==> src/rtl/ftc_bus_enc.sv <==
// ftc_bus_enc: pipelined 3b->4b forbidden-transition-code bus encoder
// with optional shield wires, 2-entry skid buffer and word counter.
module ftc_bus_enc #(
  parameter int NGROUPS = 4,
  parameter int SHIELD  = 1,
  parameter int CNT_W   = 16,
  localparam int S      = (SHIELD != 0) ? 1 : 0,
  localparam int OW     = 4*NGROUPS + S*(NGROUPS-1)
) (
  input  logic               clk,
  input  logic               rst,
  input  logic               in_valid,
  output logic               in_ready,
  input  logic [3*NGROUPS-1:0] in_data,
  input  logic               in_bypass,
  output logic               out_valid,
  input  logic               out_ready,
  output logic [OW-1:0]      out_data,
  output logic [CNT_W-1:0]   word_cnt
);

  logic          ovld;
  logic          svld;
  logic [OW-1:0] odata;
  logic [OW-1:0] sdata;
  logic [OW-1:0] enc;
  logic          accept;
  logic          xfer;

  function automatic logic [3:0] ftc(input logic [2:0] v);
    logic [3:0] c;
    unique case (v)
      3'd0: c = 4'b0000;
      3'd1: c = 4'b0100;
      3'd2: c = 4'b0001;
      3'd3: c = 4'b0101;
      3'd4: c = 4'b0111;
      3'd5: c = 4'b1100;
      3'd6: c = 4'b1101;
      3'd7: c = 4'b1111;
    endcase
    return c;
  endfunction

  // Encode every group (or pass raw data) straight off the input.
  always_comb begin
    enc = '0;
    for (int g = 0; g < NGROUPS; g++) begin
      if (in_bypass)
        enc[4*g+S*g +: 4] = {1'b0, in_data[3*g +: 3]};
      else
        enc[4*g+S*g +: 4] = ftc(in_data[3*g +: 3]);
    end
  end

  assign in_ready  = !svld && !rst;
  assign accept    = in_valid && in_ready;
  assign xfer      = ovld && out_ready;
  assign out_valid = ovld;
  assign out_data  = odata;

  // Output/skid register pair: skid drains first, keeping FIFO order.
  always_ff @(posedge clk) begin
    if (rst) begin
      ovld  <= 1'b0;
      svld  <= 1'b0;
      odata <= '0;
      sdata <= '0;
    end else if (xfer && svld) begin
      odata <= sdata;
      svld  <= 1'b0;
    end else if (accept && (!ovld || xfer)) begin
      odata <= enc;
      ovld  <= 1'b1;
    end else if (accept) begin
      sdata <= enc;
      svld  <= 1'b1;
    end else if (xfer) begin
      ovld  <= 1'b0;
    end
  end

  // Accepted-word counter, wraps naturally.
  always_ff @(posedge clk) begin
    if (rst)
      word_cnt <= '0;
    else if (accept)
      word_cnt <= word_cnt + CNT_W'(1);
  end

endmodule

==> config.mk <==
export PLATFORM = ihp-sg13g2
export DESIGN_NAME = ftc_bus_enc
export DESIGN_NICKNAME = d
export VERILOG_FILES = /design/src/rtl/ftc_bus_enc.sv
export SDC_FILE = /design/constraint.sdc
export NUM_CORES = 1
export LEC_CHECK = 0
export BUFFER_PORTS_ARGS = -buffer_cell sg13g2_buf_2
export CORE_MARGIN = 25
export CORE_UTILIZATION = 50
export CTS_BUF_LIST = sg13g2_buf_4
export DETAILED_ROUTE_END_ITERATION = 6
export PLACE_DENSITY = 0.75
export SLEW_MARGIN = 20
export SYNTH_ARGS = -nofsm -noshare
export SYNTH_HDL_FRONTEND = slang
export SYNTH_SLANG_ARGS = --single-unit
==> constraint.sdc <==
create_clock -name clk -period 1.6 [get_ports clk]
set_input_delay 0.48 -clock clk [delete_from_list [all_inputs] [get_ports clk]]
set_output_delay 0.48 -clock clk [all_outputs]
set_load 0.01 [all_outputs]
==> ihp-sg13g2_excerpts/config.mk <==
# Excerpt of ihp-sg13g2/config.mk
# The design's config.mk overrides what is set with ?=.
export DONT_USE_CELLS += \
sg13g2_lgcp_1 \
sg13g2_sighold \
sg13g2_slgcp_1 \
sg13g2_dfrbp_2
export MIN_ROUTING_LAYER    ?= Metal2
export MAX_ROUTING_LAYER    ?= Metal5
==> ihp-sg13g2_excerpts/tech.lef <==
# Excerpt of ihp-sg13g2/lef/sg13g2_tech.lef
LAYER Metal1
  TYPE ROUTING ;
  DIRECTION HORIZONTAL ;
  PITCH 0.42 ;
  WIDTH 0.16 ;
END Metal1
LAYER Metal2
  TYPE ROUTING ;
  DIRECTION VERTICAL ;
  PITCH 0.48 ;
  WIDTH 0.20 ;
END Metal2
LAYER Metal3
  TYPE ROUTING ;
  DIRECTION HORIZONTAL ;
  PITCH 0.42 ;
  WIDTH 0.20 ;
END Metal3
LAYER Metal4
  TYPE ROUTING ;
  DIRECTION VERTICAL ;
  PITCH 0.48 ;
  WIDTH 0.20 ;
END Metal4
LAYER Metal5
  TYPE ROUTING ;
  DIRECTION HORIZONTAL ;
  PITCH 0.42 ;
  WIDTH 0.20 ;
END Metal5
# Excerpt of ihp-sg13g2/lef/sg13g2_stdcell.lef
SITE CoreSite
  CLASS CORE ;
  SIZE 0.48 BY 3.78 ;
END CoreSite
==> ihp-sg13g2_excerpts/setRC.tcl <==
# Excerpt of ihp-sg13g2/setRC.tcl
# Resistance in kohm and capacitance in pF, per um of wire. Final timing uses extracted values instead.
set_layer_rc -layer Metal2 -resistance 2.53519E-03 -capacitance 1.69121E-04
set_layer_rc -layer Metal3 -resistance 1.54329E-03 -capacitance 1.82832E-04
set_layer_rc -layer Metal4 -resistance 6.31424E-04 -capacitance 1.66454E-04
set_layer_rc -layer Metal5 -resistance 6.84051E-04 -capacitance 8.57431E-05
set_wire_rc -signal -resistance 2.07259E-03 -capacitance 1.73072E-04
set_wire_rc -clock -resistance 2.48603E-03 -capacitance 1.44812E-04
==> ihp-sg13g2_excerpts/cells.lib <==
/* Excerpt of the cell library that the flow read, with its values unchanged. It holds, for a
   selection of cell families, the type with the most instances after synthesis. Some cells of the
   worst setup path after synthesis are included. Some of that path's arcs have their delay table,
   with only the index points near the path's slews and loads. The other tables are samples, cut to
   their first index points. Everything else is left out. */
/* ihp-sg13g2/lib/sg13g2_stdcell_typ_1p20V_25C.lib */
library (sg13g2_stdcell_typ_1p20V_25C) {
  delay_model : table_lookup;
  capacitive_load_unit (1,pf);
  leakage_power_unit : "1pW";
  time_unit : "1ns";
  voltage_unit : "1V";
  input_threshold_pct_fall : 50;
  input_threshold_pct_rise : 50;
  nom_temperature : 25;
  nom_voltage : 1.2;
  output_threshold_pct_fall : 50;
  output_threshold_pct_rise : 50;
  slew_lower_threshold_pct_fall : 20;
  slew_lower_threshold_pct_rise : 20;
  slew_upper_threshold_pct_fall : 80;
  slew_upper_threshold_pct_rise : 80;
  operating_conditions (sg13g2_stdcell_typ_1p20V_25C) {
    process : 1;
    temperature : 25;
    voltage : 1.2;
  }
  lu_table_template (TIMING_DELAY_7x7ds1) {
    variable_1 : input_net_transition;
    variable_2 : total_output_net_capacitance;
  }
  power_lut_template (passive_POWER_7x1ds1) {
    variable_1 : input_transition_time;
  }
  cell (sg13g2_buf_1) {
    area : 7.2576;
    pin (X) {
      direction : "output";
      function : "A";
      timing () {
        related_pin : "A";
        timing_sense : positive_unate;
        timing_type : combinational;
        cell_rise (TIMING_DELAY_7x7ds1) {
          index_1 ("0.0186, 0.0966, 0.174");
          index_2 ("0.0234, 0.039");
          values ( \
            "0.115315, 0.158891", \
            "0.149228, 0.192875", \
            "0.170779, 0.214343" \
          );
        }
      }
    }
    pin (A) {
      direction : "input";
      capacitance : 0.00226339;
    }
  }
  cell (sg13g2_dfrbpq_1) {
    area : 48.9888;
    cell_leakage_power : 510.516;
    pin (Q) {
      direction : "output";
      function : "IQ";
    }
    pin (CLK) {
      direction : "input";
      capacitance : 0.00276968;
      internal_power () {
        rise_power (passive_POWER_7x1ds1) {
          index_1 ("0.0186, 0.0966, 0.174");
          values ( \
            "0.0110468, 0.0106605, 0.0106869" \
          );
        }
      }
    }
    pin (D) {
      direction : "input";
      capacitance : 0.00141962;
    }
    pin (RESET_B) {
      direction : "input";
      capacitance : 0.00508666;
    }
    ff (IQ,IQN) {
      clear : "RESET_B'";
      clocked_on : "CLK";
      next_state : "D";
    }
  }
  cell (sg13g2_nand2_1) {
    area : 7.2576;
    cell_leakage_power : 81.2456;
    pin (Y) {
      direction : "output";
      function : "!(A*B)";
    }
    pin (A) {
      direction : "input";
      capacitance : 0.00288593;
    }
    pin (B) {
      direction : "input";
      capacitance : 0.00297812;
    }
  }
  cell (sg13g2_nor2_1) {
    area : 7.2576;
    cell_leakage_power : 82.9235;
    pin (Y) {
      direction : "output";
      function : "!(A+B)";
      timing () {
        related_pin : "B";
        timing_sense : negative_unate;
        timing_type : combinational;
        cell_fall (TIMING_DELAY_7x7ds1) {
          index_1 ("0.0966, 0.174, 0.3294");
          index_2 ("0.001, 0.0234, 0.039");
          values ( \
            "0.0431965, 0.119781, 0.157191", \
            "0.0545436, 0.154157, 0.198188", \
            "0.0688692, 0.205559, 0.262306" \
          );
        }
      }
    }
    pin (A) {
      direction : "input";
      capacitance : 0.00304068;
    }
    pin (B) {
      direction : "input";
      capacitance : 0.00291906;
    }
  }
}
### Word level (Yosys, flattened, before mapping)

Memories as Yosys holds them, arrays and structs flattened.
Index checks and enable logic that the tools add are counted.

* add/subtract/negate cells: 1
* multiply operators: 0
* divide/modulo/power cells: 0
* $lt $le $gt $ge: 0
* equality and inequality tests: 1
* shifts and indexed selects: 0
* muxes and demuxes: 9
* bitwise operators: 2
* reduce and logical (&&, ||, !) cells: 15

Operators by type and width (count)
* 2-to-1 mux 19 bit: 2
* adder 16 x 1 -> 16 bit, second input constant: 1
* 2-to-1 mux 4 bit: 4
* AND reduction 3 bit: 2
* logical AND 1 bit: 5
* nonzero test 2 bit: 2
* zero test 1 bit: 3
* 2-to-1 mux 1 bit: 3
* != test 2 x 1 -> 1 bit, second input constant: 1
* inverter 1 bit: 2
* AND reduction 2 bit: 1
* OR reduction 2 bit: 1
* logical OR 1 bit: 1

* register bits: 53
* bits in latches: 0
* RAM bits: 0
* ROM bits: 128
* memories: 4

Memories
* (no name shown): words 8, width 4, read ports 1, clocked after memory_dff 0, write ports 0, RTL line 32 `unique case (v)`
* (no name shown): words 8, width 4, read ports 1, clocked after memory_dff 0, write ports 0, RTL line 32
* (no name shown): words 8, width 4, read ports 1, clocked after memory_dff 0, write ports 0, RTL line 32
* (no name shown): words 8, width 4, read ports 1, clocked after memory_dff 0, write ports 0, RTL line 32

### Longest topological paths before layout

* word-level depth: 6
* depth in mapped cells: 7
* gate-level depth less buffers: 5

### Least setup slack after synthesis

No wires, ideal clock.

* path type: input to output
* start: input port rst
* end: output port in_ready
* arrival: 875 ps
* data required time: 1120 ps
* setup slack: 245 ps
* stages on the path: 3
* path buffers: 2
* path through: buf_1 > buf_1 > nor2_1

* longest elaborated chain between the ends: 2

Ends and longest elaborated chain
* from (decl): RTL line 11 `input logic rst,`
* zero test 1 bit: RTL line 56 `assign in_ready = !svld && !rst;`
* logical AND 1 bit: RTL line 56
* to (decl): RTL line 13 `output logic in_ready,`

Every way passes these cells.

### Worst setup path after layout

Same ends and word-level chain as after synthesis.

### Cells and area after synthesis, for the excerpt's cell types

Cells by type
* dfrbpq_1: count 50, area 2449.4 sq um
* nor2_1: count 41, area 297.6 sq um
* nand2_1: count 34, area 246.8 sq um
* buf_1: count 16, area 116.1 sq um
* types not in the excerpt (23): count 152, area 1510.9 sq um
* all cells: count 293, area 4620.8 sq um

### Slew, load and delay along the worst setup path after synthesis

No wires, ideal clock.

* path type: input to output
* arrival at the input port: 0.4800 ns

Arcs
* buf_1: arc A to X, edge in and out rise to rise, slew at the input 0.0000 ns, output load 0.0323 pF, arc delay 0.1321 ns, output arrival 0.6121 ns
* buf_1: arc A to X, edge in and out rise to rise, slew at the input 0.1395 ns, output load 0.0301 pF, arc delay 0.1799 ns, output arrival 0.7920 ns
* nor2_1: arc B to Y, edge in and out rise to fall, slew at the input 0.1313 ns, output load 0.0100 pF, arc delay 0.0832 ns, output arrival 0.8752 ns

* arrival: 0.8752 ns
* data required time: 1.1200 ns
* setup slack: 0.2448 ns

==> results.yml <==
run_status:
  status: "finished, final reports clean"
clock_network:
  cts_sinks: 50
  worstSkewPairLatency_ps: 240
  cts-root-buf: "buf_4"
  cts_made_buffers: 9
  hold_buffers: 0
  clk_pin_slew_worst_paths_ps: 50
  htreeDepth: 3
  ctsResizeCount: 0
  cts_tree: "built"
  post-cts-setup-buffers: 0
  clockBufferDepth: 2
floorplanning:
  well_tap_count: 0
  start_util: 0.5120
  die_w_um: 146.1
  core-area_mm2: 0.009027
  rows: 25
  ios: 54
  die_h_um: 146.1
  dieArea_mm2: 0.02136
detailed_routing:
  routedWlPerCell_um: 21.84
  vias_per_cell: 5.418
  drt-initial-drc-count: 134
  ant_nets: 0
  first_pass_iters: 4
  wl_um: 8977
  drc: 0
  via_count: 2227
global_routing:
  track_usage: 0.05845
  antenna_found_initial: 0
  overflow: 0
  grt_pass1_wl_um: 14040
  grt_start_max_net_pins: 9
  first_global_vias: 2241
logic_synthesis:
  synth_area_leaders: "dfrbpq_1 (53%), nor2_1 (6.4%), nand2_1 (5.3%), o21ai_1 (5.1%), a21oi_1 (4.5%)"
  syn-instance-count: 293
  synth.avg_cell_area_um2: 15.77
  ys.flop_type: "dfrbpq_1"
  synth.distinct_cells: 27
  ys_seq_area_frac: 0.5301
  synth_top_area_cell: "dfrbpq_1"
  synthTopCellsByCount: "dfrbpq_1 (50), nor2_1 (41), nand2_1 (34), o21ai_1 (26), a21oi_1 (23)"
  yosys_warnings: 1
  synth_most_common_cell: "dfrbpq_1"
  synth_seq_cells: 50
  syn_area_mm2: 0.004621
  yosys.area.top_type_share: 0.5301
sta:
  finalSetupViolations: 0
  rsz0062_at_grt: "no"
  fin_crit_sh: 0.8655
  skew_ps: 3.448
  drv_fanout: 0
  slew_headroom: 0.8620
  tns_ps: 0
  max_freq_ghz: 0.7221
  slew_viol_final: 0
  fin_crit_ps: 1385
  timing_hold_violations_final: 0
  worst_slew_pin_slew_ps: 346.0
final_layout:
  nets: 424
  antenna_cells: 0
  fin_cells: 411
  area_growth_pct: 21.75
  drive_gt1_frac: 0.1679
  utilization: 0.6233
power_and_ir_drop:
  p_int_mw: 2.038
  switching_share: 0.1748
  switchingPower_mw: 0.4318
  pwr-share-seq: 0.714
  cellPowerDensity_mw_per_mm2: 439.1
  finalPower_mw: 2.471
  p_leak_nw: 229.8
  clock_power_share: 0.203
  peakVddDrop_v: 0.006232
  p_comb_frac: 0.083
place:
  io_buffers: 50
  place_inst: 396
  gp_congestion: 0.5114
  hpwl_um: 7126
critical_path:
  crit_required_ps: 1120
  end_kind: "output pin"
  worst-setup-path-type: "in -> out"
  crit_fanout: 8
  cp_data_arrival_time_ps: 900
  critical_path.startpoint_type: "input pin"
flow_run:
  maxCapViolCount: 0
worst_hold_path:
  hold_path_class: "reg -> reg"
## sequential cells by signal (all words and copies together) (netlist names)
register,count
out_data,16
sdata,16
word_cnt,16
out_valid,1
svld,1
## worst max-delay path: stages
cell and delay, ps:
buf_2 90, buf_1 160, nor2_1 80, buf_2 100
## cells by family (layout without fill, tap and decap cells)
| group | Yosys count | after routing | share of synthesized area |
|---|---|---|---|
| flip-flops | 50 | 50 | 0.5301 |
| buffers and inverters | 38 | 105 | 0.05262 |
| AND/OR/NAND/NOR | 118 | 118 | 0.2144 |
| AO/OA/AOI/OAI | 70 | 70 | 0.1526 |
| XOR/XNOR | 15 | 15 | 0.04712 |
| other | 2 | 53 | 0.003141 |
## stage by stage
stage          worst slack [ps]  hold slack [ps]  cell area, um^2
6_report                  215.2            305.1             5626
5_1_grt                   173.1            329.2             5626
4_1_cts                   205.5            308.4             5626
3_5_place_dp              159.9            292.2             5463
3_3_place_gp              181.4            286.2             5463
2_1_floorplan             244.8            273.3             4991
## final cells by class
type | count | area [um^2]
Clock buffer | 9 | 130.6
Sequential cell | 50 | 2449
Timing Repair Buffer | 70 | 606.0
Multi-Input combinational cell | 203 | 1914
Clock inverter | 6 | 32.66
Inverter | 20 | 108.9
Tie cell | 53 | 384.7
Fill cell | 514 | 3400
## power groups by stage
stage / combinational (mW) / sequential, mW / clock, mW
after floorplan: 0.107 / 1.79 / 0
after global placement: 0.200 / 1.79 / 0
after detailed placement: 0.204 / 1.79 / 0
after CTS: 0.205 / 1.76 / 0.520
after global routing: 0.230 / 1.76 / 0.571
final: 0.205 / 1.76 / 0.502
## worst paths after layout
kind                                               start                        end  cells after the start  slack (ps)
worst min-delay path            out_data[8]$_SDFFE_PP0P_   out_data[8]$_SDFFE_PP0P_                      2         310
worst min register to register  out_data[8]$_SDFFE_PP0P_   out_data[8]$_SDFFE_PP0P_                      2         310
worst max-delay path                                 rst                   in_ready                      4         220
worst max register to register         svld$_SDFFE_PP0P_  word_cnt[11]$_SDFFE_PP0P_                      5         400
## cells in the final DEF, fill, tap and decap left out
cell | synthesis | routed
a221oi_1 | 9 | 9
and3_1 | 3 | 3
nand4_1 | 5 | 5
nor2b_1 | 3 | 3
or3_1 | 1 | 1
and2_1 | 5 | 5
buf_2 | 2 | 54
xnor2_1 | 4 | 4
nor2b_2 | 1 | 1
nand2_1 | 34 | 34
buf_1 | 16 | 16
buf_4 | 0 | 9
xor2_1 | 11 | 11
a22oi_1 | 12 | 12
a21oi_1 | 23 | 23
tielo | 1 | 3
dfrbpq_1 | 50 | 50
nor3_1 | 3 | 3
inv_1 | 20 | 26
nor3_2 | 3 | 3
nor2_1 | 41 | 41
nor2_2 | 1 | 1
nand2b_2 | 1 | 1
tiehi | 1 | 50
nand2b_1 | 2 | 2
nand3_1 | 12 | 12
or2_1 | 3 | 3
o21ai_1 | 26 | 26
## metal layers
layer	wire length (um)	global-route usage	vias up
Metal1	-	-	1205
Metal5	0	0	-
Metal3	3796	0.08864	31
Metal4	179	0.001923	0
Metal2	5000	0.1506	991
Power figures use the tool's default switching activity.
